`config.mk`:
```
export PLATFORM = ihp-sg13g2
export DESIGN_NAME = fetch_sequencer_flat
export DESIGN_NICKNAME = d
export VERILOG_FILES = /design/src/rtl/sisa_pkg.sv /design/src/rtl/fetch_sequencer_if.sv /design/src/rtl/fetch_sequencer_instr_field_decode.sv /design/src/rtl/fetch_sequencer.sv /design/src/flat_wrapper.sv
export SDC_FILE = /design/constraint.sdc
export NUM_CORES = 1
export LEC_CHECK = 0
export ABC_CLOCK_PERIOD_IN_PS = 800
export BUFFER_PORTS_ARGS = -buffer_cell sg13g2_buf_4
export CAP_MARGIN = 20
export CORE_AREA = 20 20 83 86
export CTS_CLUSTER_SIZE = 4
export DETAILED_ROUTE_END_ITERATION = 8
export DIE_AREA = 0 0 103 106
export PLACE_DENSITY = 0.75
export SYNTH_ARGS = -nofsm -noshare
export SYNTH_HDL_FRONTEND = slang
export SYNTH_HIERARCHICAL = 1
export SYNTH_SLANG_ARGS = --single-unit
```
`constraint.sdc`:
```
create_clock -name clk -period 0.8 [get_ports clk]
set_input_delay 0.12 -clock clk [delete_from_list [all_inputs] [get_ports clk]]
set_output_delay 0.12 -clock clk [all_outputs]
set_load 0.02 [all_outputs]
```
`src/rtl/sisa_pkg.sv`:
```
// sCPU instruction-set constants shared by the fetch sequencer and its field decoder.
// Latency: n/a (types, constants and one pure function only).
// Backpressure: n/a.
// Contents: PC/instruction widths, field bit positions, control opcode and
// condition codes, the 2-bit sequencer state encoding, and the branch-taken rule.
package sisa_pkg;

  localparam int PC_W    = 4;
  localparam int INSTR_W = 8;
  localparam int OP_W    = 2;
  localparam int REG_W   = 2;
  localparam int IMM_W   = 4;

  // Field positions inside the 8-bit instruction word.
  localparam int OP_MSB  = 7;
  localparam int OP_LSB  = 6;
  localparam int RD_MSB  = 5;
  localparam int RD_LSB  = 4;
  localparam int RS_MSB  = 3;
  localparam int RS_LSB  = 2;
  localparam int IMM_MSB = 3;
  localparam int IMM_LSB = 0;

  localparam logic [OP_W-1:0] OP_CTRL = 2'b11;

  // For control ops the rd field carries the condition code.
  localparam logic [REG_W-1:0] COND_JMP  = 2'b00;
  localparam logic [REG_W-1:0] COND_JZ   = 2'b01;
  localparam logic [REG_W-1:0] COND_JNZ  = 2'b10;
  localparam logic [REG_W-1:0] COND_HALT = 2'b11;

  typedef enum logic [1:0] {
    FETCH = 2'd0,
    EXEC  = 2'd1,
    HALT  = 2'd2
  } state_t;

  // Whether a jump-class control op loads imm into the PC.
  function automatic logic branch_taken(input logic [REG_W-1:0] cond, input logic zero_flag);
    case (cond)
      COND_JMP: branch_taken = 1'b1;
      COND_JZ:  branch_taken = zero_flag;
      COND_JNZ: branch_taken = ~zero_flag;
      default:  branch_taken = 1'b0;
    endcase
  endfunction

endpackage

```
`src/rtl/fetch_sequencer_if.sv`:
```
// Bundle between the fetch sequencer, instruction memory and datapath.
// Latency: n/a (wires only).
// Backpressure: stall from the datapath holds the sequencer in EXEC.
// master = sequencer side, slave = memory/datapath side.
// step_req exists only when FETCH_SINGLE_STEP_EN is defined.
interface fetch_sequencer_if;
  import sisa_pkg::*;

  logic [PC_W-1:0]    imem_sel;
  logic [INSTR_W-1:0] imem_instr;
  logic               zero_flag;
  logic               stall;
  logic               restart;
  logic [INSTR_W-1:0] ir;
  logic [OP_W-1:0]    opcode;
  logic [REG_W-1:0]   rd;
  logic [REG_W-1:0]   rs;
  logic [IMM_W-1:0]   imm;
  logic               exec_valid;
  logic               halted;
`ifdef FETCH_SINGLE_STEP_EN
  logic               step_req;
`endif

  modport master (
    output imem_sel, ir, opcode, rd, rs, imm, exec_valid, halted,
`ifdef FETCH_SINGLE_STEP_EN
    input  step_req,
`endif
    input  imem_instr, zero_flag, stall, restart
  );

  modport slave (
    input  imem_sel, ir, opcode, rd, rs, imm, exec_valid, halted,
`ifdef FETCH_SINGLE_STEP_EN
    output step_req,
`endif
    output imem_instr, zero_flag, stall, restart
  );

endinterface

```
`src/rtl/fetch_sequencer_instr_field_decode.sv`:
```
// Splits an instruction word into its fields and flags control ops.
// Latency: combinational, zero cycles.
// Backpressure: none.
// Ports: ir in; opcode/rd/rs/imm slices out; is_ctrl (opcode==OP_CTRL); cond (= rd field).
module instr_field_decode
  import sisa_pkg::*;
(
  input  logic [INSTR_W-1:0] ir,
  output logic [OP_W-1:0]    opcode,
  output logic [REG_W-1:0]   rd,
  output logic [REG_W-1:0]   rs,
  output logic [IMM_W-1:0]   imm,
  output logic               is_ctrl,
  output logic [REG_W-1:0]   cond
);

  assign opcode  = ir[OP_MSB:OP_LSB];
  assign rd      = ir[RD_MSB:RD_LSB];
  assign rs      = ir[RS_MSB:RS_LSB];
  assign imm     = ir[IMM_MSB:IMM_LSB];
  assign is_ctrl = (opcode == OP_CTRL);
  assign cond    = rd;

endmodule

```
`src/rtl/fetch_sequencer.sv`:
```
// Fetch/exec sequencer for the sCPU: owns PC, latches IR, resolves jumps/halt, strobes exec_valid.
// Latency: 2 cycles per instruction (FETCH, EXEC); exec_valid is registered, high the cycle after EXEC.
// Backpressure: stall holds EXEC (PC, IR, state frozen); restart leaves HALT only.
// Ports: clk, rst_n (async active-low), bus (fetch_sequencer_if.master).
// Optional: FETCH_SINGLE_STEP_EN adds bus.step_req; FETCH then waits for it before latching.
module fetch_sequencer
  import sisa_pkg::*;
#(
  parameter logic [PC_W-1:0] RESET_PC = 4'd0
) (
  input  logic               clk,
  input  logic               rst_n,
  fetch_sequencer_if.master  bus
);

  state_t             state;
  logic [PC_W-1:0]    pc;
  logic [INSTR_W-1:0] ir_q;
  logic               exec_valid_q;
  logic               halted_q;

  logic [OP_W-1:0]    dec_opcode;
  logic [REG_W-1:0]   dec_rd;
  logic [REG_W-1:0]   dec_rs;
  logic [IMM_W-1:0]   dec_imm;
  logic               dec_is_ctrl;
  logic [REG_W-1:0]   dec_cond;
  logic               fetch_go;

  instr_field_decode u_decode (
    .ir      (ir_q),
    .opcode  (dec_opcode),
    .rd      (dec_rd),
    .rs      (dec_rs),
    .imm     (dec_imm),
    .is_ctrl (dec_is_ctrl),
    .cond    (dec_cond)
  );

`ifdef FETCH_SINGLE_STEP_EN
  assign fetch_go = bus.step_req;
`else
  assign fetch_go = 1'b1;
`endif

  assign bus.imem_sel   = pc;
  assign bus.ir         = ir_q;
  assign bus.opcode     = dec_opcode;
  assign bus.rd         = dec_rd;
  assign bus.rs         = dec_rs;
  assign bus.imm        = dec_imm;
  assign bus.exec_valid = exec_valid_q;
  assign bus.halted     = halted_q;

  always_ff @(posedge clk or negedge rst_n) begin
    if (!rst_n) begin
      state        <= FETCH;
      pc           <= RESET_PC;
      ir_q         <= '0;
      exec_valid_q <= 1'b0;
      halted_q     <= 1'b0;
    end else begin
      // Strobe defaults low; only a completing datapath op raises it.
      exec_valid_q <= 1'b0;
      case (state)
        FETCH: begin
          if (fetch_go) begin
            ir_q  <= bus.imem_instr;
            state <= EXEC;
          end
        end
        EXEC: begin
          // Stall wins over everything, including branch resolution,
          // so zero_flag is only looked at in the releasing cycle.
          if (!bus.stall) begin
            if (!dec_is_ctrl) begin
              exec_valid_q <= 1'b1;
              pc           <= pc + 4'd1;
              state        <= FETCH;
            end else if (dec_cond == COND_HALT) begin
              halted_q <= 1'b1;
              state    <= HALT;
            end else begin
              pc    <= branch_taken(dec_cond, bus.zero_flag) ? dec_imm : pc + 4'd1;
              state <= FETCH;
            end
          end
        end
        HALT: begin
          if (bus.restart) begin
            pc       <= RESET_PC;
            halted_q <= 1'b0;
            state    <= FETCH;
          end
        end
        default: begin
          state <= FETCH;
        end
      endcase
    end
  end

endmodule
```
`src/flat_wrapper.sv`:
```
// flat-port wrapper written by rule: the top's interface ports become plain ports
module fetch_sequencer_flat import sisa_pkg::*;
#(
  parameter logic [PC_W-1:0] RESET_PC = 4'd0
)
  (clk, rst_n, bus_imem_sel, bus_ir, bus_opcode, bus_rd, bus_rs, bus_imm, bus_exec_valid, bus_halted, bus_imem_instr, bus_zero_flag, bus_stall, bus_restart);
  fetch_sequencer_if bus_i ();
  input  logic clk;
  input  logic rst_n;
  output wire logic [$bits(bus_i.imem_sel)-1:0] bus_imem_sel;
  output wire logic [$bits(bus_i.ir)-1:0] bus_ir;
  output wire logic [$bits(bus_i.opcode)-1:0] bus_opcode;
  output wire logic [$bits(bus_i.rd)-1:0] bus_rd;
  output wire logic [$bits(bus_i.rs)-1:0] bus_rs;
  output wire logic [$bits(bus_i.imm)-1:0] bus_imm;
  output wire logic [$bits(bus_i.exec_valid)-1:0] bus_exec_valid;
  output wire logic [$bits(bus_i.halted)-1:0] bus_halted;
  input wire logic [$bits(bus_i.imem_instr)-1:0] bus_imem_instr;
  input wire logic [$bits(bus_i.zero_flag)-1:0] bus_zero_flag;
  input wire logic [$bits(bus_i.stall)-1:0] bus_stall;
  input wire logic [$bits(bus_i.restart)-1:0] bus_restart;
  assign bus_imem_sel = bus_i.imem_sel;
  assign bus_ir = bus_i.ir;
  assign bus_opcode = bus_i.opcode;
  assign bus_rd = bus_i.rd;
  assign bus_rs = bus_i.rs;
  assign bus_imm = bus_i.imm;
  assign bus_exec_valid = bus_i.exec_valid;
  assign bus_halted = bus_i.halted;
  assign bus_i.imem_instr = bus_imem_instr;
  assign bus_i.zero_flag = bus_zero_flag;
  assign bus_i.stall = bus_stall;
  assign bus_i.restart = bus_restart;
  fetch_sequencer #(.RESET_PC(RESET_PC)) u_core (.clk(clk), .rst_n(rst_n), .bus(bus_i));
endmodule
```
* Yosys cells after proc, flatten, opt, wreduce, memory -nomap -nowiden *
Index checks and enable logic that the tools add are counted.

cells by class
  shift operators = 0
  $mul = 0
  divide/modulo/power cells = 0
  reductions and logical operators = 6
  eq/ne operators = 11
  order comparisons = 0
  muxes and demuxes = 24
  $add $sub $neg = 1
  bitwise gates (word level) = 1

operators with widths
  cell                   count
  $mux W4                5
  $mux W1                11
  $eq A2 B2 Y1 const B   4
  $mux W2                4
  $pmux W4 S2            1
  $pmux W2 S3            1
  $reduce_and A5 Y1      1
  $add A4 B1 Y4 const B  1
  $eq A2 B1 Y1 const B   2
  $logic_not A2 Y1       2
  $ne A2 B1 Y1 const B   2
  $ne A2 B2 Y1 const B   2
  $reduce_and A4 Y1      1
  $ne A3 B3 Y1 const B   1
  $pmux W1 S3            1
  $pmux W1 S2            1
  $reduce_and A2 Y1      1
  $reduce_bool A2 Y1     1
  $not A1 Y1             1

storage, ports and cells
  memories kept = 0
  register bits = 16
  output and inout port bits = 24
  RAM bits = 0
  memory bits (read-only) = 0
  bits of input ports = 13
  latch bits = 0
  word-level logic and storage cells = 48

* Longest topological paths before layout *
Gate-level depths: netlist (run 1).

  depth in word-level cells = 11
  gate-level depth with buffers = 7
  depth with buffers taken out = 6

* By module *
Netlist (run 1), hierarchy kept.

modules (own cells, without submodules)
  module              cells an instance  instances  seq. area each (µm²)  area an instance (µm²)
  fetch_sequencer     74                 1          783.8                 1391.6
  instr_field_decode  13                 1          0.0                   96.2

* Worst setup path after synthesis (run 1) *
No wires, ideal clock.

  path type = register to register
  from = register u_core.ir_q[4], in the netlist u_core/bus.ir[4]
  to = register u_core.pc[1], in the netlist u_core/bus.imem_sel[1]
  library setup time = 0.127 ns
  required time = 0.673 ns
  stages on the path, launching flop included = 8
  clock period less this slack = 0.916 ns
  setup slack = -0.116 ns
  data arrival time = 0.788 ns
  buffers on the path = 2
  cells stage by stage = dfrbpq_1 -> buf_1 -> nand2b_1 -> nand3_1 -> buf_4 -> nor2b_2 -> a21oi_1 -> o21ai_1

on the way
  word-level cells in the longest chain between the ends = 11
  elaborated cells on any way between the ends = 16
  those cells by class = eq/ne (4); mux (10); reduce/logical (2)

RTL lines
  what                                        RTL line               source
  start: declaration                          fetch_sequencer.sv:18  logic [INSTR_W-1:0] ir_q;
  start signal: assignment                    fetch_sequencer.sv:68  ir_q <= bus.imem_instr;
  $eq A2 B2 Y1, or another cell as far along  sisa_pkg.sv:40         case (cond)
  $pmux W1 S3                                 sisa_pkg.sv:40
  $mux W1                                     fetch_sequencer.sv:80  end else if (dec_cond == COND_HALT) begin
  $mux W1                                     fetch_sequencer.sv:76  if (!dec_is_ctrl) begin
  $mux W1                                     fetch_sequencer.sv:75  if (!bus.stall) begin
  $mux W1                                     fetch_sequencer.sv:65  case (state)
  $mux W4                                     fetch_sequencer.sv:84  pc <= branch_taken(dec_cond, bus.zero_flag) ? dec_imm : pc + 4'd1;
  $mux W4                                     fetch_sequencer.sv:80
  $mux W4                                     fetch_sequencer.sv:76
  $mux W4                                     fetch_sequencer.sv:75
  $pmux W4 S2                                 fetch_sequencer.sv:65
  end signal: assignment                      fetch_sequencer.sv:78  pc <= pc + 4'd1;
  end signal: assignment                      fetch_sequencer.sv:84
  end: declaration                            fetch_sequencer.sv:17  logic [PC_W-1:0] pc;

Several ways; a longest one is shown, not always the timed one. The select of a mux whose other input is x is not followed.
A chain may end at the register's enable or synchronous reset.

* Final worst setup path (run 1) *
  from = register u_core.ir_q[7], in the netlist u_core/bus.ir[7]
  to = register u_core.pc[2], in the netlist u_core/bus.imem_sel[2]

on the way
  word-level cells in the longest chain between the ends = 4
  elaborated cells on any way between the ends = 6
  those cells by class = eq/ne (2); mux (3); reduce/logical (1)

RTL lines
  what                    RTL line                                  source
  $eq A2 B2 Y1 *          fetch_sequencer_instr_field_decode.sv:21  assign is_ctrl = (opcode == OP_CTRL);
  via u_core.dec_is_ctrl  fetch_sequencer.sv:26                     logic dec_is_ctrl;
  $mux W4                 fetch_sequencer.sv:76
  $mux W4                 fetch_sequencer.sv:75
  $pmux W4 S2             fetch_sequencer.sv:65

Mark *: on every way through the listed nets, which the timed path passes. The rest lies on a longest branch. The select of a mux whose other input is x is not followed.

==> results of run 1 <==
layer usage:
metal | GRT usage, % | wire length (um)
Metal2 | 11.6 | 1660
Metal3 | 6.91 | 1510
Metal4 | 0 | 63
Metal5 | 0 | 0
cells in the final DEF (no fill, tap or decap):
master,Yosys,final
buf_8,0,1
nand4_1,1,1
and2_1,2,1
nand3_1,3,3
a22oi_1,1,1
and4_2,0,1
nor3_2,0,3
nand2b_1,1,1
buf_2,0,13
buf_4,1,36
nor2_2,1,1
nor2b_2,2,2
dfrbpq_2,0,4
nor2_1,3,3
nand2_2,0,3
nand2_1,10,7
inv_1,7,7
dfrbpq_1,16,12
a21oi_2,0,3
mux2_1,8,8
o21ai_1,6,6
mux2_2,3,3
and2_2,0,1
nor4_1,1,1
buf_1,12,13
a21oi_1,5,2
synthesized netlist by cell type:
| cell | number |
|---|---|
| nand2_1 | 10 |
| nor2b_2 | 2 |
| mux2_1 | 8 |
| o21ai_1 | 6 |
| and2_1 | 2 |
| inv_1 | 7 |
| nand2b_1 | 1 |
| nor3_1 | 3 |
| nor2_2 | 1 |
| nor4_1 | 1 |
| nor2_1 | 3 |
| and4_1 | 1 |
| a21oi_1 | 5 |
| mux2_2 | 3 |
| nand3_1 | 3 |
| a22oi_1 | 1 |
| buf_4 | 1 |
| nand4_1 | 1 |
| buf_1 | 12 |
| dfrbpq_1 | 16 |
what timing repair did:
action                                  4_1_cts  5_1_grt
setup buffers                                 0        3
pin swaps                                     2        5
hold buffers                                  0        0
endpoints found under the setup margin        6        6
endpoints found under the hold margin         0        0
gates resized for setup                       7        6
flip-flops by register name, summed over array words and instances (netlist names):
| register | flops |
|---|---|
| u_core/bus.ir | 8 |
| u_core/bus.imem_sel | 4 |
| u_core/state | 2 |
| u_core/bus.exec_valid | 1 |
| u_core/bus.halted | 1 |
stage by stage:
stage	worst slack [ps]	cells	power (W)	area [um^2]	setup TNS [ps]
CTS	-84.2	134	0.00311	2160	-337
finish	-80.9	137	0.00313	2200	-354
floorplan	-68.3	87	0.00214	1500	-264
global route	-124	137	0.00329	2200	-620
global placement	-40.9	126	0.00270	2060	-156
detailed placement	-87.8	126	0.00274	2060	-396
kinds of logic (layout without fill, tap and decap cells):
logic type / after synthesis / in the layout / synth area share [%]
buffers and inverters: 20 / 70 / 9.39
AOI/OAI and AO/OA: 12 / 12 / 7.44
DFF: 16 / 16 / 52.7
and+or+nand+nor: 28 / 28 / 16.7
muxes: 11 / 11 / 13.8
worst paths after layout:
path,startpoint,to,slack (ps),depth (start not counted)
worst max-delay path,u_core/bus.ir[7]$_DFFE_PN0P_,u_core/bus.imem_sel[2]$_DFFE_PN0P_,-80,6
worst min-delay path,bus_stall,u_core/bus.exec_valid$_DFF_PN0_,90,2
worst max register to register,u_core/bus.ir[7]$_DFFE_PN0P_,u_core/bus.imem_sel[2]$_DFFE_PN0P_,-80,6
worst min register to register,u_core/bus.halted$_DFFE_PN0P_,u_core/bus.halted$_DFFE_PN0P_,320,2
max in group asynchronous,rst_n,u_core/state[1]$_DFFE_PN0P_,500,2
min in group asynchronous,rst_n,u_core/bus.ir[1]$_DFFE_PN0P_,250,2
report_power, final:
group          internal [W]  switching (W)
clock              0.000165       0.000181
combinational      0.000677       0.000587
sequential          0.00138       0.000135
total               0.00222       0.000903
layout make-up:
type                    count  area [um^2]  area share [%]
flip-flops and latches     16          791            35.9
repair buffers             55          691            31.4
multi-input cells          51          617            28.0
clock buffers               8         67.1            3.05
inverters                   7         38.1            1.73
==> qor.yml, run 1 <==
status: "complete, but fails checks"
violations: "setup timing"
drc: 0
p_leak_nw: 115
arrival_ps: 940
power_density_nw_per_um2: 1420
finalCritPeriodShare_pct: 110
path_cells: "and2_2 > nand3_1 > nand4_1 > buf_2 > a21oi_2 > o21ai_1"
vias_per_cell: 5.20
clk_pin_slew_ps: 60
gr-usage-all-layers_pct: 4.46
ios: 37
synth_nets: 100
dpl.hpwl_um: 2680
drt_pre_antenna_iters: 4
syn-cell-area_um2: 1490
hold_class: "input pin to register"
cp-start-kind: "register"
drv_slew: 0
grt_max_degree: 9
cts_max_level: 2
end_kind: "register"
fillCellCount: 206
antennaDiodeCount: 0
crit_path_max_incr_delay_ps: 200
ir_drop_mv: 11.9
cts_tree: "done"
utilization_pct: 58.4
grt_pass1_wl_um: 5130
yosys.area.top_type_share_pct: 52.7
wl_um: 3230
rsz0062_at_grt: "yes"
worst_pin_slew_ps: 134
wl_per_cell_um: 23.6
taps: 0
fin_crit_ps: 881
syn_area_per_cell_um2: 17.1
gp_congestion: 0.570
core_area_um2: 3770
seq_area_frac_synth_pct: 52.7
port_buffers: 36
cts_buffers: 5
dieArea_um2: 10900
fin_hold_ws_ps: 85.9
die_w_um: 103
drtIter0Drc: 26
grt-ovfl-total: 0
crit_path_max_fanout: 3
worst_slack_ps: -80.9
crit_family: "simple AND/OR/NAND/NOR gates"
skew_ps: 11.5
crit_required_ps: 860
ys_types: 20
yosysTopAreaCell: "dfrbpq_1"
first_global_vias: 774
synthCells: 87
root_buffer: "buf_2"
clk_latency_ps: 190
drive_gt1_share_pct: 51.8
fmaxAchievable_ghz: 1.14
cts_num_sinks: 16
maxCapViolations: 0
path_buf_inv: 1
yosys-top-cells-area: "dfrbpq_1 53%, mux2_1 9.8%, buf_1 5.9%"
final_nets: 149
grt_antenna_before_repair: 0
vias: 713
hold_viol: 0
clock_path_buffers: 2
antenna_left: 0
yosys_warnings: 5
initial_utilization_pct: 39.4
crit_slowest_cell: "dfrbpq_2"
ys_ff_latch: 16
setup_viol: 6
drv_fanout: 0
setup.worst_path.class: "register to register"
slew_headroom_pct: 94.6
num_rows: 16
area.growth.synth_to_final_pct: 48.2
die_y_um: 106
Power figures use the tool's default switching activity.
==> inputs of run 2 (changes only) <==
- GPL_TIMING_DRIVEN: default -> 0
==> run 2 against run 1 <==
The flow still finishes with violations (setup timing). Sequential power is essentially flat. Utilization shrank 0.096 points. Die area is the same. Sequential cell count is the same. Via count grew 2.7%. Global-route usage grew 0.14 points. Critical endpoint unchanged. Largest power group unchanged.
==> qor.yml, run 2 (synthesized netlist as in run 1, its figures left out) <==
fin_hold_ws_ps: 71.6  # -14.4 ps
antennaDiodeCount: 0  # unchanged
gp_congestion: 0.574  # +0.60%
ir_drop_mv: 11.6  # -2.1%
crit_path_max_fanout: 3  # unchanged
grt_max_degree: 9  # unchanged
vias: 732  # +2.7%
root_buffer: "buf_2"
end_kind: "register"
die_w_um: 103  # unchanged
finalCritPeriodShare_pct: 111  # +0.62 points
ios: 37  # unchanged
worst_slack_ps: -85.8  # -4.95 ps
drtIter0Drc: 19  # -27%
gr-usage-all-layers_pct: 4.60  # +0.14 points
port_buffers: 36  # unchanged
fin_crit_ps: 886  # +4.95 ps
skew_ps: 6.95  # -4.52 ps
drive_gt1_share_pct: 42.6  # -9.3 points
initial_utilization_pct: 39.4  # unchanged
maxCapViolations: 0  # unchanged
cts_num_sinks: 16  # unchanged
grt_pass1_wl_um: 5270  # +2.8%
antenna_left: 0  # unchanged
grt-ovfl-total: 0  # unchanged
cts_max_level: 2  # unchanged
hold_class: "input pin to register"
reg2regPathDepth: 6  # unchanged
hold_viol: 0  # unchanged
vias_per_cell: 5.19  # -0.25%
highest_layer: "Metal4"
status: "complete, but fails checks"
wl_per_cell_um: 23.4  # -0.64%
tns_ps: -351  # +3.19 ps
worst_pin_slew_ps: 225  # +90.4 ps
clock_path_buffers: 2  # unchanged
route.metal3.wl_um: 1500  # -0.93%
first_global_vias: 776  # +0.26%
drc: 0  # unchanged
drv_fanout: 0  # unchanged
rsz0062_at_grt: "yes"
r2r-start: "u_core/bus.ir[7]$_DFFE_PN0P_"
wl_metal4_um: 51  # -19%
final_common_cell: "buf_4"
wl_um: 3300  # +2.3%
reg2reg_slack_ps: -90  # about the same
die_y_um: 106  # unchanged
p_leak_nw: 116  # +0.48%
metal2Wirelength_um: 1760  # +5.9%
drv_slew: 0  # unchanged
min_from: "bus_stall"
crit_required_ps: 870  # about the same
slew_headroom_pct: 91.0  # -3.6 points
clk_latency_ps: 180  # about the same
dieArea_um2: 10900  # unchanged
mostFrequentLayoutCells: "37 x buf_4, 21 x buf_1, 12 x dfrbpq_1"
core_area_um2: 3770  # unchanged
taps: 0  # unchanged
largest_reg_flops: 8  # unchanged
grt_antenna_before_repair: 0  # unchanged
setup_viol: 6  # unchanged
final_nets: 153  # +2.7%
setup.worst_path.class: "register to register"
num_rows: 16  # unchanged
drt_pre_antenna_iters: 4  # unchanged
cts_tree: "done"
clk_pin_slew_ps: 50  # about the same
postCtsHoldBufs: 0  # unchanged
dpl.hpwl_um: 2650  # -1.0%
cp-start-kind: "register"
min_to: "u_core/bus.exec_valid$_DFF_PN0_"
area.growth.synth_to_final_pct: 47.9
power_density_nw_per_um2: 1410  # -0.27%
violations: "setup timing"
arrival_ps: 960  # +20 ps
regToRegEndpoint: "u_core/bus.imem_sel[2]$_DFFE_PN0P_"
cts_buffers: 5  # unchanged
hold_path_depth: 2  # unchanged
fmaxAchievable_ghz: 1.13  # -0.56%
-- run 2: cell types whose count changed in the layout (fill, tap and decap cells not counted), moves of 2 or more --
cell / before / now
buf_1: 13 / 21
buf_2: 13 / 8
nand2_1: 7 / 9
nand2_2: 3 / 1
nor3_1: 0 / 2
nor3_2: 3 / 1
-- run 2: cell type report --
class | count | area (um^2)
Fill cell | 203 | 1570
Timing Repair Buffer | 48 | 631
Buffer | 11 | 87.1
Multi-Input combinational cell | 51 | 586
Inverter | 7 | 38.1
Sequential cell | 16 | 791
Clock buffer | 8 | 67.1
-- run 2: worst max path at each step --
stage / start / depth (start not counted) / end
floorplan: u_core/bus.ir[4]$_DFFE_PN0P_ / 7 / u_core/bus.imem_sel[1]$_DFFE_PN0P_
global placement: u_core/bus.ir[6]$_DFFE_PN0P_ / 6 / u_core/bus.imem_sel[0]$_DFFE_PN0P_
detailed placement: u_core/bus.ir[4]$_DFFE_PN0P_ / 7 / u_core/bus.imem_sel[3]$_DFFE_PN0P_
CTS: u_core/bus.ir[7]$_DFFE_PN0P_ / 6 / u_core/bus.imem_sel[2]$_DFFE_PN0P_
global route: u_core/bus.ir[7]$_DFFE_PN0P_ / 6 / u_core/bus.imem_sel[3]$_DFFE_PN0P_
finish: u_core/bus.ir[7]$_DFFE_PN0P_ / 6 / u_core/bus.imem_sel[2]$_DFFE_PN0P_
-- run 2: metal layers --
metal | global-route usage (%) | vias to the layer above
Metal1 | - | 401
Metal2 | 12.0 | 315
Metal3 | 7.11 | 16
Metal4 | 0 | 0
Metal5 | 0 | -
-- run 2: report_power, final --
group          total (W)  switching [W]  internal (W)
sequential       0.00151       0.000126       0.00138
clock           0.000338       0.000173      0.000165
combinational    0.00127       0.000583      0.000684
-- run 2: repair_timing --
item	CTS	global route
gates cloned	0	0
pin swaps	5	4
setup endpoints to repair	14	9
resized for setup	3	3
setup buffers	10	0
-- run 2: critical path, cell delays in order (launching register included) --
cell and delay [ps]:
dfrbpq_2 190, and2_1 80, nand3_1 60, nand4_1 180
buf_2 130, a21oi_1 70, o21ai_1 70
-- run 2: per-stage QoR --
step / cells / setup slack [ps] / cell area (um^2) / power, W / utilization, %
2_1_floorplan: 87 / -68.3 / 1500 / 0.00214 / -
3_3_place_gp: 123 / -109 / 2020 / 0.00270 / 53.7
3_5_place_dp: 125 / -150 / 2040 / 0.00274 / 54.0
4_1_cts: 141 / -79.3 / 2190 / 0.00312 / 58.1
5_1_grt: 141 / -146 / 2200 / 0.00327 / 58.3
6_report: 141 / -85.8 / 2200 / 0.00311 / 58.3
==> inputs of run 3 (changes only) <==
- SETUP_SLACK_MARGIN: default -> 0.3
==> run 3 against run 2 <==
The run still ends with setup timing unresolved. Sequential cell count stayed put. Design area is 46% higher. Critical path depth stayed put. Global-route usage is 1.3 points higher. Utilization is 27 points higher. Maximum frequency is 14% lower. Largest cell class is now buffers.
==> qor.yml, run 3 (synthesized netlist as in run 1, its figures left out) <==
status: "complete, but fails checks"
violations: "setup timing"
skew_ps: 7.27  # +0.315 ps
finalCritPeriodShare_pct: 128  # +17 points
drt_pre_antenna_iters: 4  # unchanged
p_sw_share_pct: 27.5  # -0.79 points
crit_required_ps: 870  # about the same
largest_reg_flops: 8  # unchanged
seq_power_share_pct: 33.4  # -15 points
port_buffers: 36  # unchanged
fillCellCount: 88  # -57%
multi_input_area_um2: 615  # +5.0%
fmaxAchievable_ghz: 0.975  # -14%
ios: 37  # unchanged
p_leak_nw: 91.5  # -21%
worst_slack_ps: -226  # -140 ps
grt_antenna_before_repair: 0  # unchanged
final_common_cell: "buf_8"
initial_utilization_pct: 39.4  # unchanged
num_rows: 16  # unchanged
core_area_um2: 3770  # unchanged
mostFrequentLayoutCells: "25 x buf_8, 23 x buf_1, 15 x buf_4, 15 x buf_16, 15 x dfrbpq_2"
fin_hold_ws_ps: 80.3  # +8.72 ps
cts_num_sinks: 16  # unchanged
hold_class: "input pin to register"
tns_ps: -1290  # -935 ps
area.growth.synth_to_final_pct: 116
crit_path_max_fanout: 3  # unchanged
utilization_pct: 85.0  # +27 points
gp_congestion: 0.576  # +0.31%
cts_buffers: 5  # unchanged
rsz0062_at_grt: "yes"
grt_max_degree: 9  # unchanged
slew_headroom_pct: 89.7  # -1.3 points
power_switching_w: 0.00131  # +49%
cts_tree: "done"
root_buffer: "buf_2"
end_kind: "register"
drv_slew: 0  # unchanged
die_y_um: 106  # unchanged
drtIter0Drc: 77  # +58
drive_gt1_share_pct: 59.3  # +17 points
vias_per_cell: 6.15  # +19%
first_global_vias: 855  # +10%
cp-start-kind: "register"
setup.worst_path.class: "register to register"
power_density_nw_per_um2: 1490  # +5.1%
maxCapViolations: 0  # unchanged
worst_pin_slew_ps: 257  # +32.3 ps
antenna_left: 0  # unchanged
grt-ovfl-total: 0  # unchanged
antennaDiodeCount: 0  # unchanged
wl_per_cell_um: 34.1  # +46%
die_w_um: 103  # unchanged
wl_um: 5530  # +67%
setup_viol: 9  # +3
regArea_um2: 811  # +2.5%
grt_pass1_wl_um: 6650  # +26%
power.internal_w: 0.00346  # +55%
cts_max_level: 2  # unchanged
arrival_ps: 1090  # +130 ps
p_comb_share_pct: 59.0  # +18 points
dpl.hpwl_um: 2600  # -2.0%
dieArea_um2: 10900  # unchanged
pre_cts_ws_ps: -184  # -33.6 ps
final_nets: 174  # +14%
clock_path_buffers: 2  # unchanged
gr-usage-all-layers_pct: 5.95  # +1.3 points
clock_power_share_pct: 7.7  # -3.2 points
clk_pin_slew_ps: 50  # about the same
clk_latency_ps: 200  # +20 ps
drc: 0  # unchanged
hold_viol: 0  # unchanged
fin_crit_ps: 1030  # +140 ps
drv_fanout: 0  # unchanged
taps: 0  # unchanged
ir_drop_mv: 14.8  # +28%
vias: 997  # +36%
## run 3: power groups by stage
stage | registers (W) | clock network [W] | logic [W]
final | 0.00159 | 0.000367 | 0.00281
after global routing | 0.00161 | 0.000412 | 0.00290
after CTS | 0.00156 | 0.000348 | 0.00226
after detailed placement | 0.00154 | 0 | 0.00119
after global placement | 0.00153 | 0 | 0.00116
after floorplan | 0.00163 | 0 | 0.000518
## run 3: final cells by class
cell class | count | share of cell area (%)
clock buffers | 8 | 2.09
multi-input cells | 51 | 19.2
repair buffers | 67 | 43.8
flip-flops and latches | 16 | 25.3
inverters | 7 | 1.19
plain buffers | 13 | 8.54
## run 3: what timing repair did
item	CTS	global route
setup buffers	17	12
pin swaps	10	3
hold buffers	0	0
gates resized for setup	69	22
setup endpoints to repair	39	40
cloned	0	0
## run 3: metal layers
layer	global-route usage, %	part of all wire [%]	vias to the layer above	wire length, um
Metal1	-	-	444	-
Metal4	0	6.6	4	364
Metal5	0	0.22	-	12
Metal2	16.3	50	481	2750
Metal3	8.66	43	68	2400
## run 3: path summary, 6_finish.rpt
kind                                         startpoint                                 end  slack [ps]  cells past startpoint
max                        u_core/bus.ir[7]$_DFFE_PN0P_         u_core/state[1]$_DFFE_PN0P_        -230                      6
min                                           bus_stall     u_core/bus.exec_valid$_DFF_PN0_          80                      2
max reg2reg                u_core/bus.ir[7]$_DFFE_PN0P_         u_core/state[1]$_DFFE_PN0P_        -230                      6
min reg2reg                 u_core/state[1]$_DFFE_PN0P_         u_core/state[0]$_DFFE_PN0P_         310                      1
max in group asynchronous                         rst_n  u_core/bus.imem_sel[0]$_DFFE_PN0P_         390                      2
min in group asynchronous                         rst_n         u_core/state[0]$_DFFE_PN0P_         380                      2
## run 3: through the flow
stage                     power (W)  cells  area, um^2
after floorplan             0.00215     87        1510
after global routing        0.00493    162        3210
after CTS                   0.00417    150        2870
final                       0.00477    162        3210
after global placement      0.00270    123        2030
after detailed placement    0.00273    125        2040
## run 3: critical path, stage by stage, from the launching register on
cell and delay, ps:
dfrbpq_2 210, and2_2 120, nand3_1 140, buf_1 110, nor3_2 130, a22oi_1 120
inv_1 80
